This design was run with modified .lib files in place of the original ASAP7 PDK's. Gate delays, capacitances and power were changed (see the excerpt below), so these are not the results of the original ASAP7. The PDK's .lef, .gds and wire RC files are unchanged.

### src/rtl/i2c_arbiter_if.sv
// Bundle of requester-side and I2C-master-side signals for i2c_arbiter.
// The arbiter uses the master modport; a requester/I2C-master model uses slave.
interface i2c_arbiter_if;
    logic [1:0]  REQ;
    logic [1:0]  RNW;
    logic [13:0] ADDR;
    logic [31:0] WDATA;
    logic [1:0]  GNT;
    logic [1:0]  DONE;
    logic        ERR;
    logic [15:0] RDATA;
    logic        START_STB;
    logic [6:0]  I2C_ADDR;
    logic        I2C_RNW;
    logic [15:0] I2C_WDATA;
    logic        I2C_BUSY;
    logic [15:0] I2C_RD_DATA;

    modport master (
        input  REQ, RNW, ADDR, WDATA, I2C_BUSY, I2C_RD_DATA,
        output GNT, DONE, ERR, RDATA, START_STB, I2C_ADDR, I2C_RNW, I2C_WDATA
    );

    modport slave (
        output REQ, RNW, ADDR, WDATA, I2C_BUSY, I2C_RD_DATA,
        input  GNT, DONE, ERR, RDATA, START_STB, I2C_ADDR, I2C_RNW, I2C_WDATA
    );
endinterface

### src/rtl/i2c_arbiter.sv
// Two-requester round-robin arbiter in front of a single I2C master, with
// start-to-busy and start-to-idle timeouts reported through ERR on DONE.
module i2c_arbiter #(
    parameter int unsigned TIMEOUT_CYC   = 4096,
    parameter int unsigned BUSY_WAIT_CYC = 16
) (
    input logic           clk,
    input logic           RESET,
    i2c_arbiter_if.master bus
);
    localparam int unsigned CW = $clog2(TIMEOUT_CYC + 1);
    // Counter holds completed wait cycles, so the limit fires one below the budget.
    localparam logic [CW-1:0] BW_LIM = CW'(BUSY_WAIT_CYC - 1);
    localparam logic [CW-1:0] TO_LIM = CW'(TIMEOUT_CYC - 1);

    typedef enum logic [2:0] {
        IDLE, GRANT, START, WAIT_BUSY, WAIT_IDLE, FINISH
    } state_t;

    state_t          r_state, w_next;
    logic            r_sel, r_last, r_err, r_rnw;
    logic [CW-1:0]   r_cnt;
    logic [15:0]     r_rdata, r_wdata;
    logic [6:0]      r_addr;
    logic            w_sel, w_set_err, w_capture, w_stb;
    logic [1:0]      w_gnt, w_done;

    always_comb begin
        w_next    = r_state;
        w_set_err = 1'b0;
        w_capture = 1'b0;
        w_gnt     = '0;
        w_done    = '0;
        w_stb     = 1'b0;
        if (bus.REQ == 2'b01)      w_sel = 1'b0;
        else if (bus.REQ == 2'b10) w_sel = 1'b1;
        else                       w_sel = ~r_last;
        case (r_state)
            IDLE:      if (bus.REQ != 2'b00) w_next = GRANT;
            GRANT: begin
                w_gnt  = r_sel ? 2'b10 : 2'b01;
                w_next = START;
            end
            START: begin
                w_stb  = 1'b1;
                w_next = WAIT_BUSY;
            end
            WAIT_BUSY: begin
                if (bus.I2C_BUSY) begin
                    w_next = WAIT_IDLE;
                end else if (r_cnt >= BW_LIM) begin
                    w_next    = FINISH;
                    w_set_err = 1'b1;
                end
            end
            // BUSY low wins over a coincident timeout.
            WAIT_IDLE: begin
                if (!bus.I2C_BUSY) begin
                    w_next    = FINISH;
                    w_capture = 1'b1;
                end else if (r_cnt >= TO_LIM) begin
                    w_next    = FINISH;
                    w_set_err = 1'b1;
                end
            end
            FINISH: begin
                w_done = r_sel ? 2'b10 : 2'b01;
                w_next = IDLE;
            end
            default:   w_next = IDLE;
        endcase
    end

    always_ff @(posedge clk) begin
        if (RESET) begin
            r_state <= IDLE;
            r_sel   <= 1'b0;
            r_last  <= 1'b1;
            r_err   <= 1'b0;
            r_cnt   <= '0;
            r_rdata <= '0;
            r_addr  <= '0;
            r_rnw   <= 1'b0;
            r_wdata <= '0;
        end else begin
            r_state <= w_next;
            if (r_state == IDLE && w_next == GRANT) begin
                r_sel   <= w_sel;
                r_addr  <= w_sel ? bus.ADDR[13:7]   : bus.ADDR[6:0];
                r_rnw   <= bus.RNW[w_sel];
                r_wdata <= w_sel ? bus.WDATA[31:16] : bus.WDATA[15:0];
            end
            if (r_state == START) begin
                r_cnt   <= '0;
                r_err   <= 1'b0;
                r_rdata <= '0;
            end else if ((r_state == WAIT_BUSY || r_state == WAIT_IDLE) && r_cnt != '1) begin
                r_cnt <= r_cnt + 1'b1;
            end
            if (w_set_err) r_err <= 1'b1;
            if (w_capture) r_rdata <= r_rnw ? bus.I2C_RD_DATA : '0;
            if (r_state == FINISH) r_last <= r_sel;
        end
    end

    assign bus.GNT       = w_gnt;
    assign bus.DONE      = w_done;
    assign bus.START_STB = w_stb;
    assign bus.ERR       = r_err;
    assign bus.RDATA     = r_rdata;
    assign bus.I2C_ADDR  = r_addr;
    assign bus.I2C_RNW   = r_rnw;
    assign bus.I2C_WDATA = r_wdata;
endmodule
### src/flat_wrapper.sv
// flat-port wrapper written by rule: the top's interface ports become plain ports
module i2c_arbiter_flat 
#(
    parameter int unsigned TIMEOUT_CYC   = 4096,
    parameter int unsigned BUSY_WAIT_CYC = 16
)
  (clk, RESET, bus_REQ, bus_RNW, bus_ADDR, bus_WDATA, bus_I2C_BUSY, bus_I2C_RD_DATA, bus_GNT, bus_DONE, bus_ERR, bus_RDATA, bus_START_STB, bus_I2C_ADDR, bus_I2C_RNW, bus_I2C_WDATA);
  i2c_arbiter_if bus_i ();
  input logic clk;
  input logic RESET;
  input wire logic [$bits(bus_i.REQ)-1:0] bus_REQ;
  input wire logic [$bits(bus_i.RNW)-1:0] bus_RNW;
  input wire logic [$bits(bus_i.ADDR)-1:0] bus_ADDR;
  input wire logic [$bits(bus_i.WDATA)-1:0] bus_WDATA;
  input wire logic [$bits(bus_i.I2C_BUSY)-1:0] bus_I2C_BUSY;
  input wire logic [$bits(bus_i.I2C_RD_DATA)-1:0] bus_I2C_RD_DATA;
  output wire logic [$bits(bus_i.GNT)-1:0] bus_GNT;
  output wire logic [$bits(bus_i.DONE)-1:0] bus_DONE;
  output wire logic [$bits(bus_i.ERR)-1:0] bus_ERR;
  output wire logic [$bits(bus_i.RDATA)-1:0] bus_RDATA;
  output wire logic [$bits(bus_i.START_STB)-1:0] bus_START_STB;
  output wire logic [$bits(bus_i.I2C_ADDR)-1:0] bus_I2C_ADDR;
  output wire logic [$bits(bus_i.I2C_RNW)-1:0] bus_I2C_RNW;
  output wire logic [$bits(bus_i.I2C_WDATA)-1:0] bus_I2C_WDATA;
  assign bus_i.REQ = bus_REQ;
  assign bus_i.RNW = bus_RNW;
  assign bus_i.ADDR = bus_ADDR;
  assign bus_i.WDATA = bus_WDATA;
  assign bus_i.I2C_BUSY = bus_I2C_BUSY;
  assign bus_i.I2C_RD_DATA = bus_I2C_RD_DATA;
  assign bus_GNT = bus_i.GNT;
  assign bus_DONE = bus_i.DONE;
  assign bus_ERR = bus_i.ERR;
  assign bus_RDATA = bus_i.RDATA;
  assign bus_START_STB = bus_i.START_STB;
  assign bus_I2C_ADDR = bus_i.I2C_ADDR;
  assign bus_I2C_RNW = bus_i.I2C_RNW;
  assign bus_I2C_WDATA = bus_i.I2C_WDATA;
  i2c_arbiter #(.TIMEOUT_CYC(TIMEOUT_CYC), .BUSY_WAIT_CYC(BUSY_WAIT_CYC)) u_core (.clk(clk), .RESET(RESET), .bus(bus_i));
endmodule
### config.mk
export PLATFORM = asap7
export DESIGN_NAME = i2c_arbiter_flat
export DESIGN_NICKNAME = d
export VERILOG_FILES = /design/src/rtl/i2c_arbiter_if.sv /design/src/rtl/i2c_arbiter.sv /design/src/flat_wrapper.sv
export SDC_FILE = /design/constraint.sdc
export NUM_CORES = 1
export LEC_CHECK = 0
export BUFFER_PORTS_ARGS = -buffer_cell BUFx2_ASAP7_75t_R
export CORE_MARGIN = 0.5
export CORE_UTILIZATION = 33
export CORNER = TC
export CTS_BUF_LIST = BUFx16f_ASAP7_75t_R
export CTS_CLUSTER_SIZE = 12
export DETAILED_ROUTE_END_ITERATION = 16
export PLACE_DENSITY_LB_ADDON = 0.3
export SYNTH_ARGS = -nofsm -noshare
export SYNTH_HDL_FRONTEND = slang
export SYNTH_SLANG_ARGS = --single-unit
export TC_NLDM_LIB_FILES = /design/modified/asap7sc7p5t_AO_RVT_TT_nldm_211120.lib /design/modified/asap7sc7p5t_INVBUF_RVT_TT_nldm_220122.lib /design/modified/asap7sc7p5t_OA_RVT_TT_nldm_211120.lib /design/modified/asap7sc7p5t_SIMPLE_RVT_TT_nldm_211120.lib /design/modified/asap7sc7p5t_SEQ_RVT_TT_nldm_220123.lib
### constraint.sdc
# times in ps, capacitances in fF
create_clock -name clk -period 230 [get_ports clk]
set_input_delay 11.5 -clock clk [delete_from_list [all_inputs] [get_ports clk]]
set_output_delay 11.5 -clock clk [all_outputs]
set_load 1 [all_outputs]
### asap7_excerpts/config.mk
# From asap7/config.mk (excerpt)
# A value set with ?= is a default, which the design's own settings replace.
export DONT_USE_CELLS          = *x1p*_ASAP7* *xp*_ASAP7*
export DONT_USE_CELLS          += SDF* ICG*
export MIN_ROUTING_LAYER       ?= M2
export MIN_CLK_ROUTING_LAYER   ?= M4
export MAX_ROUTING_LAYER       ?= M7
### asap7_excerpts/tech.lef
# From asap7/lef/asap7_tech_1x_201209.lef (excerpt)
LAYER M2
  TYPE ROUTING ;
  DIRECTION HORIZONTAL ;
  WIDTH 0.018 ;
  PITCH 0.045 0.036 ;
END M2
LAYER M3
  TYPE ROUTING ;
  DIRECTION VERTICAL ;
  PITCH 0.036 ;
  WIDTH 0.018 ;
END M3
LAYER M4
  TYPE ROUTING ;
  DIRECTION HORIZONTAL ;
  PITCH 0.048 ;
  WIDTH 0.024 ;
END M4
LAYER M5
  TYPE ROUTING ;
  DIRECTION VERTICAL ;
  PITCH 0.048 ;
  WIDTH 0.024 ;
END M5
LAYER M6
  TYPE ROUTING ;
  DIRECTION HORIZONTAL ;
  PITCH 0.064 ;
  WIDTH 0.032 ;
END M6
LAYER M7
  TYPE ROUTING ;
  DIRECTION VERTICAL ;
  PITCH 0.064 ;
  WIDTH 0.032 ;
  TYPE ROUTING ;
  DIRECTION VERTICAL ;
END M7
# From asap7/lef/asap7sc7p5t_28_R_1x_220121a.lef (excerpt)
SITE asap7sc7p5t
  CLASS CORE ;
  SIZE 0.054 BY 0.270 ;
END asap7sc7p5t
### asap7_excerpts/setRC.tcl
# From asap7/setRC.tcl (excerpt)
# Resistance in kohm and capacitance in fF, per um of wire. Final timing uses extracted values instead.
set_layer_rc -layer M2 -resistance 4.62311E-02 -capacitance 1.84542E-01
set_layer_rc -layer M3 -resistance 3.63251E-02 -capacitance 1.53955E-01
set_layer_rc -layer M4 -resistance 2.03083E-02 -capacitance 1.89434E-01
set_layer_rc -layer M5 -resistance 1.93005E-02 -capacitance 1.71593E-01
set_layer_rc -layer M6 -resistance 1.18619E-02 -capacitance 1.76146E-01
set_layer_rc -layer M7 -resistance 1.25311E-02 -capacitance 1.47030E-01
set_wire_rc -signal -resistance 3.23151E-02 -capacitance 1.73323E-01
set_wire_rc -clock -resistance 5.13971E-02 -capacitance 1.44549E-01
### asap7_excerpts/modified/cells.lib
/* modified .lib (not the original values) */
/* An excerpt, not the whole library; the values are the modified ones that the flow read. It holds,
   for a selection of cell families, the type with the most instances after synthesis of the first
   run. It also covers part of the worst setup path after synthesis of the first run. Delay tables
   are given for some arcs of that path, cut to the rows and columns near its slews and loads. Of an
   arc's conditions, only those that set its delay on the path are kept. Further tables are
   examples, with their first few index points only. Units and nominal conditions, the same in each
   file, are given once. Everything else is left out. */
/* /design/modified/asap7sc7p5t_AO_RVT_TT_nldm_211120.lib (modified) */
library (asap7sc7p5t_AO_RVT_TT_nldm_211120) {
  delay_model : table_lookup;
  capacitive_load_unit (1,ff);
  leakage_power_unit : "1pW";
  time_unit : "1ps";
  voltage_unit : "1V";
  input_threshold_pct_fall : 50;
  input_threshold_pct_rise : 50;
  nom_voltage : 0.7;
  output_threshold_pct_fall : 50;
  output_threshold_pct_rise : 50;
  slew_lower_threshold_pct_fall : 10;
  slew_lower_threshold_pct_rise : 10;
  slew_upper_threshold_pct_fall : 90;
  slew_upper_threshold_pct_rise : 90;
  lu_table_template (delay_template_7x7_x1) {
    variable_1 : input_net_transition;
    variable_2 : total_output_net_capacitance;
  }
  power_lut_template (power_template_7x7_x1) {
    variable_1 : input_transition_time;
    variable_2 : total_output_net_capacitance;
  }
  cell (AO221x2_ASAP7_75t_R) {
    area : 0.16038;
    pin (Y) {
      direction : output;
      function : "(A1 * A2) + (B1 * B2) + (C)";
      max_capacitance : 92.16;
      timing () {
        related_pin : "B1";
        timing_sense : positive_unate;
        timing_type : combinational;
        when : "(A1 * !A2 * B2 * !C)";
        cell_rise (delay_template_7x7_x1) {
          index_1 ("10, 20");
          index_2 ("1.44, 2.88");
          values ( \
            "22.7891, 26.0569", \
            "25.2275, 28.4869" \
          );
        }
      }
    }
    pin (A1) {
      direction : input;
      capacitance : 0.447782;
    }
    pin (A2) {
      direction : input;
      capacitance : 0.415277;
    }
    pin (B1) {
      direction : input;
      capacitance : 0.491681;
    }
    pin (B2) {
      direction : input;
      capacitance : 0.46048;
    }
    pin (C) {
      direction : input;
      capacitance : 0.457219;
    }
  }
  cell (AOI211x1_ASAP7_75t_R) {
    area : 0.17496;
    leakage_power () {
      value : 113.235;
    }
    pin (Y) {
      direction : output;
      function : "(!A1 * !B * !C) + (!A2 * !B * !C)";
      max_capacitance : 46.08;
      internal_power () {
        related_pin : "C";
        when : "(!A1 * !A2 * !B)";
        rise_power (power_template_7x7_x1) {
          index_1 ("5, 10");
          index_2 ("0.72, 1.44, 2.88");
          values ( \
            "0.352661, 0.35729, 0.361337", \
            "0.344036, 0.348502, 0.355249" \
          );
        }
      }
    }
    pin (A1) {
      direction : input;
      capacitance : 0.780284;
    }
    pin (A2) {
      direction : input;
      capacitance : 0.859805;
    }
    pin (B) {
      direction : input;
      capacitance : 0.836638;
    }
    pin (C) {
      direction : input;
      capacitance : 0.91598;
    }
  }
}
/* /design/modified/asap7sc7p5t_INVBUF_RVT_TT_nldm_220122.lib (modified) */
library (asap7sc7p5t_INVBUF_RVT_TT_nldm_211120) {
  lu_table_template (delay_template_7x7_x1) {
    variable_1 : input_net_transition;
    variable_2 : total_output_net_capacitance;
  }
  power_lut_template (power_template_7x7_x1) {
    variable_1 : input_transition_time;
    variable_2 : total_output_net_capacitance;
  }
  cell (BUFx2_ASAP7_75t_R) {
    area : 0.0729;
    leakage_power () {
      value : 126.876;
    }
    pin (Y) {
      direction : output;
      function : "A";
      max_capacitance : 92.16;
      timing () {
        related_pin : "A";
        timing_sense : positive_unate;
        timing_type : combinational;
        cell_rise (delay_template_7x7_x1) {
          index_1 ("5, 10");
          index_2 ("1.44, 2.88, 5.76");
          values ( \
            "9.08372, 10.8622, 14.067", \
            "10.0372, 11.7783, 15.0419" \
          );
        }
      }
    }
    pin (A) {
      direction : input;
      capacitance : 0.486194;
    }
  }
  cell (INVx1_ASAP7_75t_R) {
    area : 0.04374;
    leakage_power () {
      value : 86.97;
    }
    pin (Y) {
      direction : output;
      function : "!A";
      max_capacitance : 46.08;
      timing () {
        related_pin : "A";
        timing_sense : negative_unate;
        timing_type : combinational;
        cell_rise (delay_template_7x7_x1) {
          index_1 ("5, 10, 20");
          index_2 ("0.72, 1.44, 2.88");
          values ( \
            "3.52265, 5.01904, 7.94351", \
            "4.43667, 5.92411, 8.82958", \
            "5.91253, 7.78699, 10.7939" \
          );
        }
      }
      internal_power () {
        related_pin : "A";
        rise_power (power_template_7x7_x1) {
          index_1 ("5, 10, 20");
          index_2 ("0.72, 1.44");
          values ( \
            "0.179932, 0.18464", \
            "0.172031, 0.176472", \
            "0.16926, 0.172068" \
          );
        }
      }
    }
    pin (A) {
      direction : input;
      capacitance : 0.60133;
    }
  }
}
/* /design/modified/asap7sc7p5t_OA_RVT_TT_nldm_211120.lib (modified) */
library (asap7sc7p5t_OA_RVT_TT_nldm_211120) {
  lu_table_template (delay_template_7x7_x1) {
    variable_1 : input_net_transition;
    variable_2 : total_output_net_capacitance;
  }
  cell (OA211x2_ASAP7_75t_R) {
    area : 0.11664;
    leakage_power () {
      value : 161.615;
    }
    pin (Y) {
      direction : output;
      function : "(A1 * B * C) + (A2 * B * C)";
      max_capacitance : 92.16;
      timing () {
        related_pin : "A1";
        timing_sense : positive_unate;
        timing_type : combinational;
        cell_rise (delay_template_7x7_x1) {
          index_1 ("5, 10");
          index_2 ("1.44, 2.88, 5.76");
          values ( \
            "17.7135, 20.5325, 25.2391", \
            "18.6622, 21.4847, 26.1858" \
          );
        }
      }
    }
    pin (A1) {
      direction : input;
      capacitance : 0.414878;
    }
    pin (A2) {
      direction : input;
      capacitance : 0.439372;
    }
    pin (B) {
      direction : input;
      capacitance : 0.33474;
    }
    pin (C) {
      direction : input;
      capacitance : 0.343786;
    }
  }
}
/* /design/modified/asap7sc7p5t_SIMPLE_RVT_TT_nldm_211120.lib (modified) */
library (asap7sc7p5t_SIMPLE_RVT_TT_nldm_211120) {
  lu_table_template (delay_template_7x7_x1) {
    variable_1 : input_net_transition;
    variable_2 : total_output_net_capacitance;
  }
  cell (AND2x2_ASAP7_75t_R) {
    area : 0.08748;
    leakage_power () {
      value : 281.598;
    }
    pin (Y) {
      direction : output;
      function : "(A * B)";
      max_capacitance : 92.16;
    }
    pin (A) {
      direction : input;
      capacitance : 0.401161;
    }
    pin (B) {
      direction : input;
      capacitance : 0.436847;
    }
  }
  cell (AND2x4_ASAP7_75t_R) {
    area : 0.1458;
    pin (Y) {
      direction : output;
      function : "(A * B)";
      max_capacitance : 184.32;
      timing () {
        related_pin : "B";
        timing_sense : positive_unate;
        timing_type : combinational;
        cell_rise (delay_template_7x7_x1) {
          index_1 ("10, 20");
          index_2 ("2.88, 5.76");
          values ( \
            "16.3449, 19.2449", \
            "18.9355, 21.828" \
          );
        }
      }
    }
    pin (A) {
      direction : input;
      capacitance : 0.848941;
    }
    pin (B) {
      direction : input;
      capacitance : 0.818726;
    }
  }
  cell (AND5x2_ASAP7_75t_R) {
    area : 0.2916;
    pin (Y) {
      direction : output;
      function : "(A * B * C * D * E)";
      max_capacitance : 368.64;
      timing () {
        related_pin : "E";
        timing_sense : positive_unate;
        timing_type : combinational;
        cell_rise (delay_template_7x7_x1) {
          index_1 ("10, 20, 40");
          index_2 ("5.76, 11.52");
          values ( \
            "41.1619, 51.7929", \
            "42.6941, 53.3259", \
            "45.1435, 55.7688" \
          );
        }
      }
    }
    pin (A) {
      direction : input;
      capacitance : 0.827854;
    }
    pin (B) {
      direction : input;
      capacitance : 0.787646;
    }
    pin (C) {
      direction : input;
      capacitance : 0.811589;
    }
    pin (D) {
      direction : input;
      capacitance : 0.786523;
    }
    pin (E) {
      direction : input;
      capacitance : 0.775995;
    }
  }
  cell (MAJx2_ASAP7_75t_R) {
    area : 0.13122;
    leakage_power () {
      value : 348.055;
    }
    pin (Y) {
      direction : output;
      function : "(A * B) + (A * C) + (B * C)";
      max_capacitance : 92.16;
      timing () {
        related_pin : "A";
        timing_sense : positive_unate;
        timing_type : combinational;
        cell_rise (delay_template_7x7_x1) {
          index_1 ("5, 10");
          index_2 ("1.44, 2.88, 5.76");
          values ( \
            "13.7381, 16.1759, 20.315", \
            "14.6733, 17.1062, 21.2452" \
          );
        }
      }
    }
    pin (A) {
      direction : input;
      capacitance : 0.60957;
    }
    pin (B) {
      direction : input;
      capacitance : 1.15026;
    }
    pin (C) {
      direction : input;
      capacitance : 0.97819;
    }
  }
  cell (NAND2x1_ASAP7_75t_R) {
    area : 0.08748;
    leakage_power () {
      value : 135.029;
    }
    pin (Y) {
      direction : output;
      function : "(!A) + (!B)";
      max_capacitance : 46.08;
      timing () {
        related_pin : "A";
        timing_sense : negative_unate;
        timing_type : combinational;
        cell_rise (delay_template_7x7_x1) {
          index_1 ("5, 10, 20");
          index_2 ("0.72, 1.44");
          values ( \
            "9.54693, 12.274", \
            "11.1251, 13.9417", \
            "14.4906, 17.2541" \
          );
        }
      }
    }
    pin (A) {
      direction : input;
      capacitance : 0.871361;
    }
    pin (B) {
      direction : input;
      capacitance : 0.871491;
    }
  }
  cell (NOR2x1_ASAP7_75t_R) {
    area : 0.08748;
    leakage_power () {
      value : 99.296;
    }
    pin (Y) {
      direction : output;
      function : "(!A * !B)";
      max_capacitance : 46.08;
    }
    pin (A) {
      direction : input;
      capacitance : 0.89121;
    }
    pin (B) {
      direction : input;
      capacitance : 0.90529;
    }
  }
  cell (NOR2x2_ASAP7_75t_R) {
    area : 0.1458;
    pin (Y) {
      direction : output;
      function : "(!A * !B)";
      max_capacitance : 92.16;
      timing () {
        related_pin : "A";
        timing_sense : negative_unate;
        timing_type : combinational;
        cell_rise (delay_template_7x7_x1) {
          index_1 ("20, 40");
          index_2 ("1.44, 2.88, 5.76");
          values ( \
            "8.11867, 10.1009, 13.6137", \
            "10.0543, 12.4338, 16.5893" \
          );
        }
      }
    }
    pin (A) {
      direction : input;
      capacitance : 1.7184;
    }
    pin (B) {
      direction : input;
      capacitance : 1.82524;
    }
  }
  cell (OR3x1_ASAP7_75t_R) {
    area : 0.08748;
    leakage_power () {
      value : 137.313;
    }
    pin (Y) {
      direction : output;
      function : "(A) + (B) + (C)";
      max_capacitance : 46.08;
      timing () {
        related_pin : "A";
        timing_sense : positive_unate;
        timing_type : combinational;
        cell_rise (delay_template_7x7_x1) {
          index_1 ("5, 10, 20");
          index_2 ("0.72, 1.44");
          values ( \
            "6.5193, 8.01885", \
            "7.3404, 8.8371", \
            "8.74915, 10.2495" \
          );
        }
      }
    }
    pin (A) {
      direction : input;
      capacitance : 0.65066;
    }
    pin (B) {
      direction : input;
      capacitance : 0.608368;
    }
    pin (C) {
      direction : input;
      capacitance : 0.608683;
    }
  }
  cell (XOR2x1_ASAP7_75t_R) {
    area : 0.17496;
    leakage_power () {
      value : 327.22;
    }
    pin (Y) {
      direction : output;
      function : "(A * !B) + (!A * B)";
      max_capacitance : 46.08;
      timing () {
        related_pin : "B";
        timing_sense : positive_unate;
        timing_type : combinational;
        when : "!A";
        cell_rise (delay_template_7x7_x1) {
          index_1 ("10, 20");
          index_2 ("0.72, 1.44");
          values ( \
            "17.0806, 19.5988", \
            "19.3987, 21.951" \
          );
        }
      }
    }
    pin (A) {
      direction : input;
      capacitance : 1.50381;
    }
    pin (B) {
      direction : input;
      capacitance : 1.50735;
    }
  }
}
/* /design/modified/asap7sc7p5t_SEQ_RVT_TT_nldm_220123.lib (modified) */
library (asap7sc7p5t_SEQ_RVT_TT_nldm_220123) {
  lu_table_template (delay_template_7x7) {
    variable_1 : input_net_transition;
    variable_2 : total_output_net_capacitance;
  }
  power_lut_template (passive_power_template_7x1) {
    variable_1 : input_transition_time;
  }
  cell (DFFHQNx1_ASAP7_75t_R) {
    area : 0.2916;
    leakage_power () {
      value : 356.092;
    }
    pin (QN) {
      direction : output;
      function : "IQN";
      max_capacitance : 46.08;
      timing () {
        related_pin : "CLK";
        timing_sense : non_unate;
        timing_type : rising_edge;
        cell_fall (delay_template_7x7) {
          index_1 ("5, 10");
          index_2 ("2.88, 5.76");
          values ( \
            "35.9564, 43.5364", \
            "37.0167, 44.597" \
          );
        }
      }
    }
    pin (CLK) {
      direction : input;
      capacitance : 0.403526;
      internal_power () {
        when : "(!D * !QN)";
        fall_power (passive_power_template_7x1) {
          index_1 ("5, 10");
          values ( \
            "0.895186, 0.889832" \
          );
        }
      }
    }
    pin (D) {
      direction : input;
      capacitance : 0.474999;
    }
    ff (IQN,IQNN) {
      clocked_on : "CLK";
      next_state : "!D";
    }
  }
}
Results with the modified .lib:
-- Cells and area after synthesis of the first run, for the excerpt's cell types
- cells by type (cell type ; number ; total area (sq um)):
    INVx1 ; 92 ; 4.024
    DFFHQNx1 ; 59 ; 17.204
    OA211x2 ; 30 ; 3.499
    NAND2x1 ; 30 ; 2.624
    AOI211x1 ; 25 ; 4.374
    AND2x2 ; 25 ; 2.187
    BUFx2 ; 17 ; 1.239
    OR3x1 ; 8 ; 0.700
    NOR2x1 ; 6 ; 0.525
    AND2x4 ; 2 ; 0.292
    NOR2x2 ; 2 ; 0.292
    AND5x2 ; 1 ; 0.292
    XOR2x1 ; 1 ; 0.175
    AO221x2 ; 1 ; 0.160
    MAJx2 ; 1 ; 0.131
    types not in the excerpt (20) ; 72 ; 8.471
    all cells ; 372 ; 46.189

-- Worst setup path after synthesis of the first run, arc by arc
OpenSTA, ideal clock, no wires.
- path type: flip-flop to flip-flop
- launch clock arrival: 0.0 ps
- arc by arc (cell type ; pins ; edges ; input slew (ps) ; load (fF) ; cell delay (ps)):
    DFFHQNx1 ; CLK->QN ; rise->fall ; 0.0 ; 4.97 ; 40.4
    NOR2x2 ; A->Y ; fall->rise ; 29.4 ; 1.84 ; 9.6
    AND5x2 ; E->Y ; rise->rise ; 10.5 ; 1.91 ; 34.1
    AO221x2 ; B1->Y ; rise->rise ; 15.2 ; 2.78 ; 27.1
    XOR2x1 ; B->Y ; rise->rise ; 16.2 ; 0.82 ; 18.9
    AND2x4 ; B->Y ; rise->rise ; 15.2 ; 0.48 ; 15.3
- arrival: 145.4 ps
- data required time: 222.8 ps
- setup slack: 77.5 ps

Results with the modified .lib:
==> results.md, run 1 <==
* R2r startpoint: u_core.r_state[0]$_SDFF_PP0_
* CTS max path bufs at 2
* Post-synthesis sequential area ratio at between 30% and 40%
* Layout fillers at between 600 and 700
* Initial core utilization at ~34%
* Area delta synth->final at 26.45%
* Row Count at between 40 and 50
* Gr usage total at 6.535%
* RSZ-0062 raised after global routing: false
* Final setup viols at 0
* Slew HR at between 70% and 80%
* Sequential fraction of design power at a little over two fifths
* Mapped Area at ~46 um^2
* Final design utilization at 42.74%
* Crit. End Element: register
* First-pass GRT wire length at about 1400 um
* Syn. warnings at 1
* Combinational power share at between 10% and 20%
* Synthesized area per cell at ~0.12 um^2
* Worst-Skew Late Latency at around 28 ps
* Clock root buffer: BUFx16f
* Routed WL per cell at ~1.5 um
* Worst-path clk slew at between 4 and 5 ps
* Worst reg-to-reg path cell count at 5
* DRT iter0 DRCs at 52
* CTS tree: built
* Min cycle time layout at between 150 and 200 ps
* Post-route ant nets at 0
* Crit path kind: reg -> reg
* Fraction of layout cells with a size suffix above 1 at 42.26%
* Sw Ratio at between 10% and 20%
* TNS Setup at 0 ps
* Synth area leaders: DFFHQNx1 (37%), AOI211x1 (9.5%), INVx1 (8.7%), OA211x2 (7.6%), NAND2x1 (5.7%)
* Post-Route WL at 835 um
* Fin. Hold Viols at 0
* Most common cell after layout, fill and taps aside: BUFx2
* Synth area leader: DFFHQNx1
* Library cells used by synthesis at 35
* IO Port Bufs at between 100 and 150
* Clock power frac at slightly below 40%
* Routing usage on M4 at 3.620%
* Syn Nets at ~440
* Power per cell area at between 20000 and 25000 mW/mm^2
* NetSw at between 0.0002 and 0.0003 W
* Reg2reg end: u_core.bus.RDATA[14]$_SDFFE_PP0P_
* M2 GRT Util at 14.63%
* Vias in the first global route at approximately 3300
* Max-slew violations at 0
* Diode count at 0
* Final Wtd Congestion at around 0.54
* Clk_skew at between 6 and 7 ps
* Setup bufs post-CTS at 0
* Post-Synthesis Cells at 372
* DRT Pass-1 Iters at 3
* Period utilization at between 70% and 80%
* Cell area after layout at 58.41 um^2
* Io pins at between 100 and 150
* Pre-CTS setup slack at 65.14 ps
* Die area at around 160 um^2
* Layout Nets at approximately 540
* Max frequency at 5877 MHz
* Hold Path Class: in -> reg
* P_int at roughly 0.0011 W
* Crit Path Max Fanout at 16
* Die H at approximately 13 um
* Critical Path End: u_core.bus.RDATA[14]$_SDFFE_PP0P_
* Status: completed
* Dpl hpwl at roughly 630 um
* Worst Max-Slew Pin Slew at between 90 and 100 ps
* Most frequent cells in the layout: BUFx2 (114), INVx1 (95), DFFHQNx1 (59), NAND2x1 (30), OA211x2 (30)
* Core area at 136.7 um^2
* Largest net degree at the start of global routing at 33
* CP required at 244 ps
* Non-filler cells, final at 564
* Peak VDD IR at ~0.009 V
* Arr. time, crit path at 184 ps
* # hold bufs at CTS at 0
* Reg2Reg Setup Slack at between 50 and 60 ps
* H-tree depth at 3
* Total CTS buffers at 9
* DP Area at between 50 and 60 um^2
* Overflow after GRT at 0
* Ys flop type: DFFHQNx1
* Post_cts resized at 0
* GRT busiest layer: M2
* Post-synthesis async set-or-reset flop share at 0%
* Synth top area share at around 37%
* CP Launch Point: u_core.r_state[0]$_SDFF_PP0_
* Grt M3 use at a little under an eighth
* Crit path launch type: register
* Clock tree sinks at approximately 60
* Die Width at ~13 um
* Via/cell ratio at 5.851
* # placed instances at 548
* Max Cap Viol at 0
* Detailed-route DRC error count at 0
* Setup slack after layout at 59.84 ps
* Leakage at a little under 70 nW
* Synthesis-stage register bit count at 59
* Vias after detailed routing at 3300
-- worst min path at each step --
stage                                    from                                end  slack, ps  cells past startpoint
after floorplan           bus_I2C_RD_DATA[10]  u_core.bus.RDATA[10]$_SDFFE_PP0P_         25                      3
after global placement    bus_I2C_RD_DATA[11]  u_core.bus.RDATA[11]$_SDFFE_PP0P_         34                      4
after detailed placement   bus_I2C_RD_DATA[7]   u_core.bus.RDATA[7]$_SDFFE_PP0P_         34                      4
after CTS                  bus_I2C_RD_DATA[7]   u_core.bus.RDATA[7]$_SDFFE_PP0P_         10                      4
after global routing       bus_I2C_RD_DATA[7]   u_core.bus.RDATA[7]$_SDFFE_PP0P_          9                      4
final                      bus_I2C_RD_DATA[4]   u_core.bus.RDATA[4]$_SDFFE_PP0P_          8                      4
-- power groups by stage --
stage	logic, W	clock network, W	registers, W
floorplan	0.000194	0	0.000594
CTS	0.000249	0.000546	0.000595
global placement	0.000248	0	0.000599
finish	0.000245	0.000538	0.000594
detailed placement	0.000248	0	0.000599
global route	0.000260	0.000556	0.000596
-- worst max-delay path, stage by stage, from the launching register on --
cell,delay (ps)
DFFHQNx1,43
NAND2x1,14
OR2x2,18
OR3x1,42
OAI22x1,15
AND2x2,18
-- cell families (layout without fill, tap and decap cells) --
group | Yosys count | count (layout) | synth area share [%]
AO/OA/AOI/OAI | 93 | 93 | 27.84
adder cells (fa/ha/maj) | 1 | 1 | 0.2841
XOR/XNOR | 2 | 2 | 0.7260
buffers and inverters | 119 | 225 | 14.05
AND/OR/NAND/NOR | 98 | 98 | 19.85
flip-flops | 59 | 59 | 37.25
-- stage by stage --
| stage | power [W] | hold slack, ps |
|---|---|---|
| detailed placement | 0.0008471 | 34.25 |
| global route | 0.001412 | 9.452 |
| global placement | 0.0008471 | 34.36 |
| floorplan | 0.0007884 | 25.09 |
| finish | 0.001377 | 7.992 |
| CTS | 0.001390 | 9.986 |
-- metal layers --
metal  part of all wire, %  routed length (um)  vias up
M3                      44                 367      201
M4                      11                  91       43
M2                      42                 349     1642
M7                       0                   0        -
M6                       0                   0        0
M1                       -                   -     1414
M5                     3.2                  27        0
-- cell type report --
class / count / area, um^2 / area share (%)
sequential: 59 / 17.20 / 29.46
clock inverter: 6 / 0.3353 / 0.5741
multi-input combinational: 194 / 22.50 / 38.52
inverter: 92 / 4.024 / 6.890
clock buffer: 10 / 3.208 / 5.492
tap: 86 / 2.508 / 4.294
timing repair buffer: 117 / 8.631 / 14.78
-- state kept, by name, summed over array words and instances, names as in the netlist --
signal                flops
u_core.bus.RDATA         16
u_core.bus.ERR            1
u_core.bus.I2C_RNW        1
u_core.r_last             1
u_core.bus.I2C_WDATA     16
u_core.r_cnt             13
u_core.r_state            3
u_core.r_sel              1
u_core.bus.I2C_ADDR       7
-- cells in the mapped netlist (all sizes together), types with 2 or more instances --
| cell type | count |
|---|---|
| AND2 | 27 |
| INV | 92 |
| NOR2 | 8 |
| OA211 | 30 |
| AND5 | 2 |
| DFFHQN | 59 |
| AO21 | 7 |
| AND3 | 12 |
| AO221 | 2 |
| OR5 | 2 |
| OR4 | 2 |
| OA21 | 2 |
| AND4 | 3 |
| OAI22 | 16 |
| OAI21 | 7 |
| OR3 | 8 |
| AOI211 | 25 |
| NAND2 | 30 |
| BUF | 27 |
| OR2 | 4 |
Power figures use the tool's default switching activity.
==> run 2: changes to the inputs <==
Settings changed: ABC_AREA set to 1.
Clock period 230 ps to 160 ps, I/O delays scaled along.
Results with the modified .lib:
==> results.md, run 2 <==
* Status: completed
* Family with the most delay on the worst path: flip-flops
* Syn Nets at 539 (+22%)
* Most frequent cells in the layout: INVx1 (124), BUFx2 (114), DFFHQNx1 (59), NOR2x1 (54), AO21x1 (50)
* Worst reg-to-reg path cell count at 8 (+3)
* Slowest CP cell: DFFHQNx1
* Pre-CTS setup slack at 15.46 ps (-49.67 ps)
* Leakage at 74.47 nW (+9.1%)
* Crit. End Element: register
* Initial core utilization at 33.32% (-0.48 points)
* Post_cts resized at 0 (unchanged)
* Die H at 13.48 um (+5.1%)
* Power per cell area at 30910 mW/mm^2 (+31%)
* DRT M2 WL at 409 um (+17%)
* RSZ-0062 raised after global routing: false
* Post-synth top cells: INVx1 (118), DFFHQNx1 (59), NOR2x1 (54), AO21x1 (50)
* Worst-path clk slew at 5 ps (about the same)
* CTS max path bufs at 2 (unchanged)
* Library cells used by synthesis at 25 (-29%)
* Via/cell ratio at 5.822 (-0.50%)
* Slew HR at 77.03% (+5.5 points)
* Crit Path Max Fanout at 7 (-9)
* Overflow after GRT at 0 (unchanged)
* Top layer in use: M5
* Row Count at 46 (+7.0%)
* Gr usage total at 7.397% (+0.86 points)
* Fraction of layout cells with a size suffix above 1 at 27.72% (-15 points)
* Routed WL per cell at 1.554 um (+5.0%)
* Critical Path End: u_core.r_cnt[3]$_SDFFE_PP0P_
* CP Launch Point: u_core.r_state[0]$_SDFF_PP0_
* Syn. warnings at 1 (unchanged)
* Synth area leader: DFFHQNx1
* DRT Pass-1 Iters at 4 (+1)
* Die Width at 13.48 um (+5.1%)
* Peak VDD IR at 0.008511 V (-6.0%)
* Layout Nets at 652 (+20%)
* Period utilization at 91.91% (+18 points)
* Most common cell after layout, fill and taps aside: INVx1
* Clock root buffer: BUFx16f
* DRT iter0 DRCs at 32 (-38%)
* Fin. Hold Viols at 0 (unchanged)
* Arr. time, crit path at 167 ps (-17 ps)
* Mapped Area at 51.40 um^2 (+11%)
* Setup bufs post-CTS at 0 (unchanged)
* Buffers plus inverters on the worst setup path at 3 (+3)
* TNS Setup at 0 ps (unchanged)
* R2r startpoint: u_core.r_state[0]$_SDFF_PP0_
* Max Cap Viol at 0 (unchanged)
* Worst Max-Slew Pin Slew at 73.51 ps (-17.65 ps)
* Post-route ant nets at 0 (unchanged)
* Final setup viols at 0 (unchanged)
* Diode count at 0 (unchanged)
* Layout fillers at 800 (+23%)
* Crit path kind: reg -> reg
* Reg2reg end: u_core.r_cnt[3]$_SDFFE_PP0P_
* Clock tree sinks at 59 (unchanged)
* Core area at 154.3 um^2 (+13%)
* Wire length on M4 at 121 um (+33%)
* Crit path launch type: register
* Synth area leaders: DFFHQNx1 (33%), INVx1 (10%), NOR2x1 (9.2%), AO21x1 (8.5%), OAI21x1 (7.5%)
* Cell area after layout at 64.62 um^2 (+11%)
* Detailed-route DRC error count at 0 (unchanged)
* Io pins at 115 (unchanged)
* DP Area at 61.41 um^2 (+12%)
* Vias after detailed routing at 3959 (+20%)
* Setup slack after layout at 12.95 ps (-46.89 ps)
* First-pass GRT wire length at 1702 um (+22%)
* Min cycle time layout at 147.1 ps (-23.11 ps)
* Critical path depth in cells at 8 (+3)
* Register area at 17.20 um^2 (unchanged)
* IO Port Bufs at 114 (unchanged)
* Ys flop type: DFFHQNx1
* Vias in the first global route at 4020 (+22%)
* H-tree depth at 3 (unchanged)
* CP required at 180 ps (-63 ps)
* Area delta synth->final at 25.73%
* Max-slew violations at 0 (unchanged)
* Post-Route WL at 1057 um (+27%)
* Crit-path cells: INVx1 > AND3x1 > NOR2x1 > AOI21x1 > BUFx6f > NOR2x1 > OAI21x1 > INVx1
* Dpl hpwl at 788.3 um (+26%)
* Synthesis-stage register bit count at 59 (unchanged)
* Synth top area share at 33.48% (-3.8 points)
* Top-count cell post-synth: INVx1
* Hold Path Class: in -> reg
* Post-Synthesis Cells at 470 (+26%)
* Post-synthesis sequential area ratio at 33.48% (-3.8 points)
* Clk_skew at 1.686 ps (-4.404 ps)
* Power Total at 0.001998 W (+45%)
* Multi-input gate area at 26.42 um^2 (+17%)
* CTS tree: built
* Post-synthesis async set-or-reset flop share at 0% (unchanged)
* Worst-Skew Late Latency at 24 ps (-4 ps)
* Total CTS buffers at 9 (unchanged)
* # hold bufs at CTS at 0 (unchanged)
* Reg2Reg Setup Slack at 13 ps (-47 ps)
* Largest net degree at the start of global routing at 35 (+6.1%)
* WL M3 at 495 um (+35%)
* Die area at 181.7 um^2 (+10%)
* Synthesized area per cell at 0.1094 um^2 (-12%)
* Final Wtd Congestion at 0.5487 (+1.2%)
* Crit-path max cell delay at 42 ps (about the same)
* Max frequency at 6800 MHz (+16%)
## run 2: changes by cell type in the layout (fill, tap and decap cells not counted), sizes merged, moves of 25 or more
cell	before	now
OAI21	7	33
AOI211	25	0
AO21	7	50
AOI21	1	32
AND2	27	1
NOR2	8	55
INV	98	126
OA211	30	1
## run 2: per-stage QoR
step	hold slack (ps)	cells	util, %
5_1_grt	5.666	680	41.89
3_5_place_dp	30.40	664	39.81
2_1_floorplan	19.31	470	-
4_1_cts	5.305	680	41.89
6_report	6.147	680	41.89
3_3_place_gp	30.16	664	39.81
## run 2: power breakdown
part	switching [W]	internal [W]
logic	0.000200	0.000243
registers	0.0000280	0.000817
clock network	0.000179	0.000531
total	0.000407	0.00159
## run 2: cells by family after synthesis
group           Yosys count  share of synthesized area (%)
buf+inv                 147                          15.12
simple gates            136                          24.85
compound gates          122                          24.68
flops                    59                          33.48
xor+xnor                  6                          1.872
## run 2: worst min path at each step
| stage | startpoint | end | slack, ps | cells past startpoint |
|---|---|---|---|---|
| floorplan | bus_I2C_BUSY | u_core.r_state[0]$_SDFF_PP0_ | 19 | 3 |
| global placement | bus_I2C_BUSY | u_core.r_state[0]$_SDFF_PP0_ | 30 | 4 |
| detailed placement | bus_I2C_BUSY | u_core.r_state[0]$_SDFF_PP0_ | 30 | 4 |
| CTS | bus_I2C_BUSY | u_core.r_state[0]$_SDFF_PP0_ | 5 | 4 |
| global route | bus_I2C_BUSY | u_core.r_state[0]$_SDFF_PP0_ | 6 | 4 |
| finish | bus_I2C_BUSY | u_core.r_state[0]$_SDFF_PP0_ | 6 | 4 |
## run 2: routing by layer
layer | vias up | track usage, %
M4 | 52 | 4.601
M6 | 0 | 0
M7 | - | 0
M1 | 1676 | -
M5 | 0 | 1.959
M2 | 2021 | 15.28
M3 | 210 | 14.40
## run 2: worst min-delay path, delay by kind of cell
family | cells | cell delay [ps]
and+or+nand+nor | 1 | 6
AOI/OAI and AO/OA | 2 | 14
buffers and inverters | 1 | 8
## run 2: layout make-up
class                      count  area share [%]
inverter                     119           8.078
timing repair buffer         130           15.30
multi-input combinational    264           40.88
tap                           92           4.152
sequential                    59           26.62
clock inverter                 7          0.4964
clock buffer                   9           4.468
==> run 3: changes to the inputs <==
Clock period 160 ps to 150 ps, I/O delays scaled along.
Results with the modified .lib:
==> results.md, run 3 (synthesis gave the netlist of run 2 again) <==
* Status: completed
* CP required at 163 ps (-17 ps)
* Most frequent cells in the layout: INVx1 (122), BUFx2 (114), DFFHQNx1 (59), NOR2x1 (54), AO21x1 (50)
* Worst-Skew Late Latency at 24 ps (about the same)
* Sequential fraction of design power at 42.2% (about the same)
* Die area at 181.7 um^2 (unchanged)
* Row Count at 46 (unchanged)
* Total CTS buffers at 9 (unchanged)
* Layout fillers at 831 (+3.9%)
* Peak VDD IR at 0.008761 V (+2.9%)
* Die H at 13.48 um (unchanged)
* IO Port Bufs at 114 (unchanged)
* Clk_skew at 2.065 ps (+0.3794 ps)
* RSZ-0062 raised after global routing: false
* Routing usage on M4 at 4.402% (-0.20 points)
* Min cycle time layout at 142.3 ps (-4.763 ps)
* P_int at 0.001704 W (+7.1%)
* M2 GRT Util at 15.43% (+0.15 points)
* Detailed-route DRC error count at 0 (unchanged)
* Critical Path End: u_core.r_cnt[0]$_SDFFE_PP0P_
* Largest net degree at the start of global routing at 30 (-14%)
* Hold Path Class: in -> reg
* CTS tree: built
* Final setup viols at 0 (unchanged)
* Cell area after layout at 65.64 um^2 (+1.6%)
* Combinational power share at 22.9% (+0.7 points)
* Fin. Hold Viols at 0 (unchanged)
* Leakage at 76.45 nW (+2.6%)
* Clock tree sinks at 59 (unchanged)
* Worst-path clk slew at 5 ps (about the same)
* Clock power frac at 34.9% (-0.7 points)
* Worst Max-Slew Pin Slew at 70.26 ps (-3.244 ps)
* Non-filler cells, final at 689 (+1.3%)
* Most common cell after layout, fill and taps aside: INVx1
* Vias in the first global route at 4012 (-0.20%)
* CP Launch Point: u_core.r_state[0]$_SDFF_PP0_
* Max-slew violations at 0 (unchanged)
* Clock root buffer: BUFx16f
* H-tree depth at 3 (unchanged)
* Period utilization at 94.86% (+3.0 points)
* Arr. time, crit path at 155 ps (-12 ps)
* Fraction of layout cells with a size suffix above 1 at 29.15% (+1.4 points)
* Max Cap Viol at 0 (unchanged)
* First-pass GRT wire length at 1715 um (+0.76%)
* Core area at 154.3 um^2 (unchanged)
* Post_cts resized at 0 (unchanged)
* R2r startpoint: u_core.r_state[0]$_SDFF_PP0_
* Reg2reg end: u_core.r_cnt[0]$_SDFFE_PP0P_
* Setup bufs post-CTS at 0 (unchanged)
* Post-Route WL at 1034 um (-2.2%)
* Sw Ratio at 20.09% (-0.30 points)
* Max frequency at 7028 MHz (+3.3%)
* Power per cell area at 32480 mW/mm^2 (+5.1%)
* Area delta synth->final at 27.72%
* Reg2Reg Setup Slack at 8 ps (-5 ps)
* TNS Setup at 0 ps (unchanged)
* Layout Nets at 664 (+1.8%)
* Vias after detailed routing at 3962 (+0.076%)
* CTS max path bufs at 2 (unchanged)
* # placed instances at 676 (+1.8%)
* Register area at 17.20 um^2 (unchanged)
* DRT iter0 DRCs at 25 (-22%)
* NetSw at 0.0004283 W (+5.2%)
* Via/cell ratio at 5.750 (-1.2%)
* Grt M3 use at 14.43% (+0.034 points)
* Initial core utilization at 33.32% (unchanged)
* Power Total at 0.002132 W (+6.7%)
* Final Wtd Congestion at 0.5583 (+1.7%)
* Crit path kind: reg -> reg
* # hold bufs at CTS at 0 (unchanged)
* Die Width at 13.48 um (unchanged)
* DRT Pass-1 Iters at 2 (-2)
* Dpl hpwl at 793.2 um (+0.62%)
* GRT busiest layer: M2
* Worst reg-to-reg path cell count at 8 (unchanged)
* Post-route ant nets at 0 (unchanged)
* Multi-input gate area at 26.42 um^2 (unchanged)
* DP Area at 62.58 um^2 (+1.9%)
* Gr usage total at 7.327% (-0.070 points)
* Io pins at 115 (unchanged)
* Slew HR at 78.04% (+1.0 points)
* Crit. End Element: register
* Crit Path Max Fanout at 10 (+3)
* Routed WL per cell at 1.501 um (-3.5%)
* Diode count at 0 (unchanged)
* Crit path launch type: register
* Overflow after GRT at 0 (unchanged)
[run 3: per-layer routing]
metal / vias up / wire [um]
M7: - / 0
M6: 0 / 0
M5: 0 / 29
M4: 52 / 118
M3: 230 / 478
M2: 1983 / 407
M1: 1697 / -
[run 3: metrics by stage]
step | util, % | worst slack, ps | hold slack [ps]
after floorplan | - | 6.199 | 18.81
after global placement | 40.57 | 12.93 | 29.49
after detailed placement | 40.57 | 8.412 | 30.26
after CTS | 42.55 | 9.059 | 5.257
after global routing | 42.55 | 0.7142 | 6.769
final | 42.55 | 7.711 | 5.989
[run 3: layout make-up]
| class | count | area share [%] |
|---|---|---|
| inverter | 119 | 7.952 |
| timing repair buffer | 142 | 16.84 |
| multi-input combinational | 264 | 40.25 |
| sequential | 59 | 26.21 |
| tap | 92 | 4.087 |
| clock inverter | 4 | 0.2665 |
| clock buffer | 9 | 4.398 |
[run 3: power by group through the flow]
stage	Clock, W	Sequential [W]	Combinational [W]
global route	0.000767	0.000904	0.000514
detailed placement	0	0.000907	0.000492
global placement	0	0.000907	0.000490
CTS	0.000752	0.000901	0.000493
floorplan	0	0.000903	0.000365
finish	0.000743	0.000900	0.000489
[run 3: how the worst min path moves through the flow]
stage,from,to,slack [ps],cells past startpoint
final,bus_I2C_BUSY,u_core.r_state[0]$_SDFF_PP0_,6,4
after global routing,bus_I2C_BUSY,u_core.r_state[0]$_SDFF_PP0_,7,4
after CTS,bus_I2C_BUSY,u_core.r_state[0]$_SDFF_PP0_,5,4
after detailed placement,bus_I2C_BUSY,u_core.r_state[0]$_SDFF_PP0_,30,4
after global placement,bus_I2C_BUSY,u_core.r_state[0]$_SDFF_PP0_,29,4
after floorplan,bus_I2C_BUSY,u_core.r_state[0]$_SDFF_PP0_,19,3
[run 3: critical path: stages, from the launching register on]
cell      delay [ps]
DFFHQNx1          38
NAND2x1           24
NOR2x2             9
NOR2x1            10
INVx1              8
OAI21x1           10
BUFx6f            14
OAI21x1            7
AOI21x1            9
